$ cat config.mk
export PLATFORM = ihp-sg13g2
export DESIGN_NAME = sli_pattern_sequencer
export DESIGN_NICKNAME = d
export VERILOG_FILES = /design/src/rtl/sli_pattern_sequencer.sv
export SDC_FILE = /design/constraint.sdc
export NUM_CORES = 1
export LEC_CHECK = 0
export BUFFER_PORTS_ARGS = -buffer_cell sg13g2_buf_2
export CAP_MARGIN = 20
export CORE_UTILIZATION = 35
export CTS_CLUSTER_DIAMETER = 80
export DETAILED_ROUTE_END_ITERATION = 6
export HOLD_SLACK_MARGIN = 0.12
export PLACE_DENSITY = 0.51
export SYNTH_ARGS = -nofsm -noshare
export SYNTH_HDL_FRONTEND = slang
export SYNTH_SLANG_ARGS = --single-unit
$ cat constraint.sdc
create_clock -name clk -period 1.1 [get_ports clk]
set_input_delay 0.055 -clock clk [delete_from_list [all_inputs] [get_ports clk]]
set_output_delay 0.055 -clock clk [all_outputs]
set_load 0.005 [all_outputs]
$ cat src/rtl/sli_pattern_sequencer.sv
// Structured-light pattern sequencer: steps (frq, fra), fires one fixed-length
// camera trigger per displayed pattern and waits for camera ready between patterns.
module sli_pattern_sequencer #(
    parameter int          N_FRQ       = 3,
    parameter int          N_FRA       = 8,
    parameter logic [19:0] EXP_CYCLES  = 20'h80000,
    parameter logic [3:0]  TIMEOUT_FRM = 4'd15
) (
    input  logic       clk,
    input  logic       rstn,
    input  logic       in_vsync,
    input  logic       in_blank,
    input  logic       mode,
    input  logic       run,
    input  logic       rdy,
    output logic [1:0] frq,
    output logic [2:0] fra,
    output logic       trig,
    output logic       hold,
    output logic       f_frm,
    output logic       seq_done,
    output logic       err,
    output logic [2:0] dbg_state
);

    typedef enum logic [2:0] {
        S_IDLE   = 3'd0,
        S_ARM    = 3'd1,
        S_FRAME  = 3'd2,
        S_EXPOSE = 3'd3,
        S_WAIT   = 3'd4
    } state_t;

    localparam logic [1:0] FRQ_LAST = 2'(N_FRQ - 1);
    localparam logic [2:0] FRA_LAST = 3'(N_FRA - 1);

    state_t      state_q, state_d;
    logic [1:0]  frq_q, frq_d;
    logic [2:0]  fra_q, fra_d;
    logic        trig_q, trig_d;
    logic        hold_q, hold_d;
    logic        f_frm_q, f_frm_d;
    logic        seq_done_q, seq_done_d;
    logic        err_q, err_d;
    logic [19:0] cnt_q, cnt_d;
    logic [3:0]  vcnt_q, vcnt_d;
    logic        vs_d_q, bl_d_q;

    logic vs_rise, bl_fall;
    assign vs_rise = in_vsync & ~vs_d_q;
    assign bl_fall = ~in_blank & bl_d_q;

    always_ff @(posedge clk or negedge rstn) begin
        if (!rstn) begin
            state_q    <= S_IDLE;
            frq_q      <= 2'd0;
            fra_q      <= 3'd0;
            trig_q     <= 1'b0;
            hold_q     <= 1'b0;
            f_frm_q    <= 1'b0;
            seq_done_q <= 1'b0;
            err_q      <= 1'b0;
            cnt_q      <= 20'd0;
            vcnt_q     <= 4'd0;
            vs_d_q     <= 1'b1;
            bl_d_q     <= 1'b0;
        end else begin
            state_q    <= state_d;
            frq_q      <= frq_d;
            fra_q      <= fra_d;
            trig_q     <= trig_d;
            hold_q     <= hold_d;
            f_frm_q    <= f_frm_d;
            seq_done_q <= seq_done_d;
            err_q      <= err_d;
            cnt_q      <= cnt_d;
            vcnt_q     <= vcnt_d;
            vs_d_q     <= in_vsync;
            bl_d_q     <= in_blank;
        end
    end

    // Camera handshake: hold is high while the pattern waits for the camera;
    // the edge that samples rdy high in that wait drops hold and advances the index.
    always_comb begin
        state_d    = state_q;
        frq_d      = frq_q;
        fra_d      = fra_q;
        trig_d     = trig_q;
        hold_d     = hold_q;
        seq_done_d = 1'b0;
        err_d      = err_q;
        cnt_d      = cnt_q;
        vcnt_d     = vcnt_q;

        if (mode) begin
            state_d = S_IDLE;
            frq_d   = 2'd0;
            fra_d   = 3'd0;
            trig_d  = 1'b0;
            hold_d  = 1'b0;
            cnt_d   = 20'd0;
            vcnt_d  = 4'd0;
        end else begin
            case (state_q)
                S_IDLE: begin
                    frq_d  = 2'd0;
                    fra_d  = 3'd0;
                    trig_d = 1'b0;
                    hold_d = 1'b0;
                    if (run) begin
                        state_d = S_ARM;
                        err_d   = 1'b0;
                    end
                end
                S_ARM: begin
                    if (vs_rise) state_d = S_FRAME;
                end
                S_FRAME: begin
                    if (bl_fall) begin
                        state_d = S_EXPOSE;
                        cnt_d   = EXP_CYCLES;
                        trig_d  = 1'b1;
                    end
                end
                S_EXPOSE: begin
                    if (cnt_q == 20'd1) begin
                        state_d = S_WAIT;
                        trig_d  = 1'b0;
                        hold_d  = 1'b1;
                        cnt_d   = 20'd0;
                        vcnt_d  = 4'd0;
                    end else begin
                        cnt_d = cnt_q - 20'd1;
                    end
                end
                S_WAIT: begin
                    // rdy wins over a timeout-reaching vsync in the same cycle.
                    if (rdy) begin
                        hold_d = 1'b0;
                        if (fra_q < FRA_LAST) begin
                            fra_d = fra_q + 3'd1;
                        end else begin
                            fra_d = 3'd0;
                            if (frq_q < FRQ_LAST) begin
                                frq_d = frq_q + 2'd1;
                            end else begin
                                frq_d      = 2'd0;
                                seq_done_d = 1'b1;
                            end
                        end
                        if (run) begin
                            state_d = S_ARM;
                        end else begin
                            state_d = S_IDLE;
                            frq_d   = 2'd0;
                            fra_d   = 3'd0;
                        end
                    end else if (vs_rise) begin
                        vcnt_d = vcnt_q + 4'd1;
                        if (vcnt_q + 4'd1 == TIMEOUT_FRM) begin
                            state_d = S_IDLE;
                            err_d   = 1'b1;
                            hold_d  = 1'b0;
                            frq_d   = 2'd0;
                            fra_d   = 3'd0;
                        end
                    end
                end
                default: begin
                    state_d = S_IDLE;
                end
            endcase
        end

        f_frm_d = (fra_d == 3'd0) && (state_d != S_IDLE);
    end

    assign frq       = frq_q;
    assign fra       = fra_q;
    assign trig      = trig_q;
    assign hold      = hold_q;
    assign f_frm     = f_frm_q;
    assign seq_done  = seq_done_q;
    assign err       = err_q;
    assign dbg_state = state_q;

endmodule

==> impl_metrics.ini, run 1 <==
[die]
die_h_um = 139
nWellTaps = 0
die_area_mm2 = 0.0192
die_x_um = 139
core.rowCount = 27
initial_core_util = 0.356
io_pins = 20
core-area_mm2 = 0.0105

[route]
wl_metal2_um = 4350
dr_wl_metal4_um = 193
ant_nets = 0
route.detailed.drc = 0
routedWlPerCell_um = 21.8
vias_per_cell = 5.75
vias = 2060
first_iter_violations = 135
dr.pass1.iters = 4
wl_metal3_um = 3260
drt-total-wl_um = 7820

[min_path]
whs_path_depth = 6
hp-class = in2reg
hold_start = in_vsync
whs_endpoint = err$_DFFE_PN0P_

[placement]
pre_cts_slack_ns = -0.132
gp_congestion = 0.460
hpwlAfterDp_um = 5800
port_buffers = 19

[sta]
skew_ns = 0.00830
period_share = 1.08
worst_slack_ns = -0.0839
maxClockFrequency_ghz = 0.845
fin_tns_setup_ns = -0.879
finalHoldViolCount = 0
relSlewSlack = 0.894
worst_slew_pin_slew_ns = 0.266
setup_viol = 21
hold_slack_ns = 0.223
slew_violations = 0
rsz0062_at_grt = yes
drv_fanout = 0
layout_min_cycle_time_ns = 1.18

[run_status]
violations = negative setup slack
outcome = finished with violations

[clock_network]
ctsHtreeMaxLevel = 3
cts_buffer_depth = 2
worstSkewPairLatency_ns = 0.24
cts_tree = built
clk_pin_slew_ns = 0.05
cts_inserted_buffers = 9
clock-root-buffer = buf_4
cts.sinks = 39

[critical_path]
slowest_stage = or4_1
crit_type = reg2reg
r2r_cells = 7
cp_num_buf_inv = 2
path_cells = buf_2 -> or4_1 -> buf_1 -> or3_1 -> a21oi_1 -> a221oi_1 -> or2_1
cp-start-kind = flop
r2r-start = cnt_q[6]$_DFFE_PN0P_
crit_arrival_ns = 1.31
cp.required_ns = 1.22
rrSetupSlack_ns = -0.08
critPathMaxFanout = 4
critical-path-top-delay-family = simple AND/OR/NAND/NOR gates
critPathMaxStageDelay_ns = 0.24
r2r-end = cnt_q[11]$_DFFE_PN0P_
cp-end-kind = flop

[global_routing]
gr-total-overflow = 0
grt_first_pass_wirelength_um = 12400
grt_antenna_before_repair = 0
grt_pass1_vias = 2047
grt_max_degree = 9
grt_usage = 0.0577

[power]
clock_power_share = 0.209
pwr-share-seq = 0.595
intPower_mw = 2.72
p_comb_frac = 0.196
power_density_mw_per_mm2 = 686
leakagePower_nw = 366
p_total_mw = 3.45
ir_drop_v = 0.00443
switching_share = 0.212
p_sw_mw = 0.733

[yosys]
avgSynthCellArea_um2 = 16.2
syn_inst = 231
synth_area_mm2 = 0.00375
yosysWarnings = 1
ys_seq_elements = 39
yosysUniqueCellTypes = 30
syn_nets = 238
yosysSeqAreaShare = 0.509

[cells_and_area]
drive_gt1_frac = 0.207
nets = 360
layout_common_cells = 81 x buf_1, 35 x o21ai_1, 34 x dfrbpq_1
fin_util = 0.477
n_antenna_cell = 0
layout_commonest_cell = buf_1
area_growth_pct = 34.1
n_fill_cell = 644

[run]
maxCapViolations = 0
-- worst register-to-register path: stages, from the launching register on --
cell      delay (ns)
dfrbpq_1        0.18
buf_2           0.09
or4_1           0.24
buf_1           0.11
or3_1           0.13
a21oi_1         0.12
a221oi_1        0.09
or2_1           0.11
-- flip-flops by register name (all words and copies together) (netlist names) --
name and flops:
hold 1, f_frm 1, trig 1, frq 2, cnt_q 20, bl_d_q 1, err 1, seq_done 1
vs_d_q 1, dbg_state 3, vcnt_q 4, fra 3
-- worst max path at each step --
stage	slack [ns]	from	to	cells after the start
after floorplan	-0.07	cnt_q[12]$_DFFE_PN0P_	cnt_q[19]$_DFFE_PN0P_	5
after detailed placement	-0.13	cnt_q[5]$_DFFE_PN0P_	cnt_q[12]$_DFFE_PN0P_	6
after global placement	-0.15	cnt_q[5]$_DFFE_PN0P_	cnt_q[13]$_DFFE_PN0P_	6
final	-0.08	cnt_q[6]$_DFFE_PN0P_	cnt_q[11]$_DFFE_PN0P_	7
after CTS	-0.07	cnt_q[9]$_DFFE_PN0P_	cnt_q[19]$_DFFE_PN0P_	6
after global routing	-0.15	cnt_q[11]$_DFFE_PN0P_	vcnt_q[2]$_DFFE_PN0P_	7
-- kinds of logic (layout without fill, tap and decap cells) --
kind of cell / after synthesis / after routing / synth area share
and+or+nand+nor: 99 / 99 / 0.254
AOI/OAI and AO/OA: 66 / 66 / 0.171
DFF: 39 / 39 / 0.509
buffers and inverters: 20 / 147 / 0.0348
muxes: 4 / 4 / 0.0194
xor gates and xnor gates: 3 / 3 / 0.0116
-- timing repair --
action                                  in CTS  in global routing
endpoints found under the setup margin      25                 35
setup buffers                                7                 11
endpoints found under the hold margin        7                  0
resized for setup                            7                 25
gates cloned                                 0                  0
hold buffers                                 6                  0
pin swaps                                   17                 21
-- routing by layer --
metal,share of wire,track usage,up-vias
Metal5,0.0018,0,-
Metal2,0.56,0.158,912
Metal1,-,-,1104
Metal4,0.025,0,4
Metal3,0.42,0.0829,40
-- per-stage QoR --
step	instance area (um^2)	std cells
final	5030	358
after floorplan	3760	231
after CTS	4840	347
after detailed placement	4480	318
after global routing	5030	358
after global placement	4480	318
-- area by class of cell --
cell class	count	area, um^2	share of cell area
inverter	13	74.4	0.0148
clock buffer	15	174	0.0346
sequential	39	1920	0.382
multi-input combinational	172	1820	0.362
clock inverter	1	5.44	0.00108
timing repair buffer	118	1030	0.206
-- power by group through the flow --
stage	Combinational (mW)	Clock, mW	Sequential [mW]
after floorplan	0.322	0	2.08
after global placement	0.573	0	2.07
after detailed placement	0.577	0	2.07
after CTS	0.639	0.733	2.05
after global routing	0.746	0.790	2.06
final	0.678	0.720	2.05
-- cells in the mapped netlist, drive strengths merged --
| master | count | area, um^2 |
|---|---|---|
| a21o | 6 | 76.2 |
| a21oi | 19 | 172 |
| a221oi | 3 | 43.5 |
| a22oi | 3 | 32.5 |
| and2 | 8 | 72.6 |
| and3 | 1 | 12.7 |
| and4 | 1 | 14.5 |
| buf | 7 | 59.9 |
| dfrbpq | 39 | 1910 |
| inv | 13 | 70.8 |
| mux2 | 4 | 72.6 |
| nand2 | 15 | 109 |
| nand2b | 7 | 63.5 |
| nand3 | 7 | 63.5 |
| nand3b | 5 | 63.5 |
| nand4 | 2 | 21.8 |
| nor2 | 18 | 134 |
| nor2b | 3 | 27.2 |
| nor3 | 8 | 72.6 |
| nor4 | 6 | 76.2 |
| o21ai | 35 | 318 |
| or2 | 6 | 54.4 |
| or3 | 5 | 63.5 |
| or4 | 7 | 102 |
| xnor2 | 1 | 14.5 |
| xor2 | 2 | 29.0 |
No activity file was read; power rests on OpenSTA's default activity.
==> run 2, diff against run 1 <==
--- a/config.mk
+++ b/config.mk
@@ -5,6 +5,7 @@
 export SDC_FILE = /design/constraint.sdc
 export NUM_CORES = 1
 export LEC_CHECK = 0
+export ABC_AREA = 1
 export BUFFER_PORTS_ARGS = -buffer_cell sg13g2_buf_2
 export CAP_MARGIN = 20
 export CORE_UTILIZATION = 35
==> run 2 against run 1 <==
Compared with the run above:
- critical endpoint is now vcnt_q[3]$_DFFE_PN0P_
- combinational power up 52%
- die area up 2.9%
- hold slack worse by 0.038 ns
- fmax up 7.1%
- the run still ends with negative setup slack unresolved
- clock power down 11%
- register-to-register slack better by 0.08 ns
- largest cell class unchanged
- via count down 0.63%
- design area down 3.6%
==> impl_metrics.ini, run 2 <==
[yosys]
synth_flop_cell = dfrbpq_1
syn_nets = 283
synth_area_leader_cell = dfrbpq_1
yosysUniqueCellTypes = 24
yosysWarnings = 1
synth.area.top_cells = dfrbpq_1 49%, nand2_1 11%, a21oi_1 6.1%
yosysSeqAreaShare = 0.490
yosys.area.top_type_share = 0.490
yosysMostFrequentCell = nand2_1
synth.top_cells.by_count = 60 x nand2_1, 39 x dfrbpq_1, 38 x inv_1
syn_inst = 276
avgSynthCellArea_um2 = 14.1
ys_seq_elements = 39
synth_area_mm2 = 0.00390

[clock_network]
cts_tree = built
ctsHtreeMaxLevel = 3
cts_buffer_depth = 2
clk_pin_slew_ns = 0.04
cts.sinks = 39
clock-root-buffer = buf_4
worstSkewPairLatency_ns = 0.23
cts_inserted_buffers = 9

[critical_path]
crit_arrival_ns = 1.22
cp-start-kind = flop
cp-end-kind = flop
r2r-end = vcnt_q[3]$_DFFE_PN0P_
rrSetupSlack_ns = -0.005
cp_num_buf_inv = 3
r2r_cells = 9
critPathMaxStageDelay_ns = 0.21
crit_type = reg2reg
r2r-start = dbg_state[1]$_DFF_PN0_
slowest_stage = dfrbpq_2
critical-path-top-delay-family = simple AND/OR/NAND/NOR gates
critPathMaxFanout = 4
path_cells = inv_1 -> nor3_2 -> nor2_2 -> buf_2 -> a22oi_1 -> nand2_2 -> inv_2 -> nand3_1 -> o21ai_1
cp.required_ns = 1.21

[placement]
port_buffers = 19
gp_congestion = 0.470
hpwlAfterDp_um = 5600

[power]
leakagePower_nw = 383
power_density_mw_per_mm2 = 801
ir_drop_v = 0.00961

[sta]
period_share = 1.00
drv_fanout = 0
setup_viol = 1
hold_slack_ns = 0.185
relSlewSlack = 0.903
rsz0062_at_grt = yes
fin_tns_setup_ns = -0.00542
maxClockFrequency_ghz = 0.905
slew_violations = 0
layout_min_cycle_time_ns = 1.11
worst_slack_ns = -0.00542
skew_ns = 0.00634
worst_slew_pin_slew_ns = 0.243
finalHoldViolCount = 0

[cells_and_area]
area_growth_pct = 24.4
drive_gt1_frac = 0.266
n_antenna_cell = 0
nets = 377
layout_commonest_cell = buf_1
reg.largest.list = cnt_q x20, vcnt_q x4
largest_reg_flops = 20
top_register = cnt_q
layout_common_cells = 51 x buf_1, 48 x nand2_1, 34 x inv_1
n_fill_cell = 689

[die]
core.rowCount = 27
die_x_um = 141
io_pins = 20
die_h_um = 141
initial_core_util = 0.363
core-area_mm2 = 0.0107
die_area_mm2 = 0.0197
nWellTaps = 0

[min_path]
whs_path_depth = 5
whs_endpoint = err$_DFFE_PN0P_
hold_start = run
hp-class = in2reg

[global_routing]
gr-total-overflow = 0
grt_antenna_before_repair = 0
grt_usage = 0.0535
grt_max_degree = 9
grt_pass1_vias = 1982
grt_first_pass_wirelength_um = 11800

[route]
route.detailed.drc = 0
first_iter_violations = 110
drt-total-wl_um = 7520
vias_per_cell = 5.55
routedWlPerCell_um = 20.4
dr.pass1.iters = 4
ant_nets = 0
vias = 2047

[run]
maxCapViolations = 0

[run_status]
violations = negative setup slack
outcome = finished with violations
## run 2: report_power, final
group          internal (mW)  switching [mW]
clock network          0.303           0.335
logic                  0.448           0.582
registers               2.14          0.0715
total                   2.89           0.988
## run 2: layout make-up
class,count,area [um^2],share of cell area
Clock buffer,9,131,0.0269
Clock inverter,1,5.44,0.00112
Multi-Input combinational cell,193,1790,0.369
Timing Repair Buffer,85,740,0.153
Inverter,42,252,0.0520
Sequential cell,39,1930,0.398
## run 2: cell families (layout without fill, tap and decap cells)
group                     after synthesis  in the layout  synth area share
xor gates and xnor gates                4              4            0.0149
DFF                                    39             39             0.490
and+or+nand+nor                       142            142             0.314
buffers and inverters                  44            137            0.0694
AOI/OAI and AO/OA                      47             47             0.111
## run 2: how the worst max path moves through the flow
stage,from,to,slack (ns),depth (start not counted)
after floorplan,dbg_state[2]$_DFF_PN0_,cnt_q[4]$_DFFE_PN0P_,0.02,7
after global placement,cnt_q[0]$_DFFE_PN0P_,vcnt_q[3]$_DFFE_PN0P_,0.001,10
after detailed placement,cnt_q[0]$_DFFE_PN0P_,vcnt_q[3]$_DFFE_PN0P_,-0.03,10
after CTS,dbg_state[0]$_DFF_PN0_,cnt_q[4]$_DFFE_PN0P_,-0.02,8
after global routing,dbg_state[1]$_DFF_PN0_,vcnt_q[3]$_DFFE_PN0P_,-0.08,9
final,dbg_state[1]$_DFF_PN0_,vcnt_q[3]$_DFFE_PN0P_,-0.005,9
## run 2: per-stage QoR
stage | cells | utilization | power [mW] | worst slack [ns] | cell area [um^2]
2_1_floorplan | 276 | - | 2.86 | 0.0249 | 3900
6_report | 369 | 0.452 | 3.88 | -0.00542 | 4850
5_1_grt | 369 | 0.452 | 4.11 | -0.0816 | 4850
3_3_place_gp | 332 | 0.404 | 3.11 | 0.00107 | 4330
4_1_cts | 349 | 0.426 | 3.78 | -0.0200 | 4570
3_5_place_dp | 332 | 0.404 | 3.12 | -0.0281 | 4330
## run 2: layer usage
metal	wire, um	global-route usage	up-vias	share of wire
Metal2	4080	0.138	891	0.54
Metal1	-	-	1113	-
Metal3	3230	0.0826	43	0.43
Metal5	0	0	-	0
Metal4	210	0	0	0.028
## run 2: tightest hold or removal path, stage by stage
cell and delay, ns:
buf_2 0.07, nor3_1 0.04, nand3b_1 0.12, inv_1 0.05, a21oi_1 0.06
## run 2: what timing repair did
item	CTS	global route
hold buffers	5	0
gates resized for setup	4	39
endpoints found under the setup margin	9	29
pin swaps	2	25
endpoints found under the hold margin	5	0
setup buffers	2	20
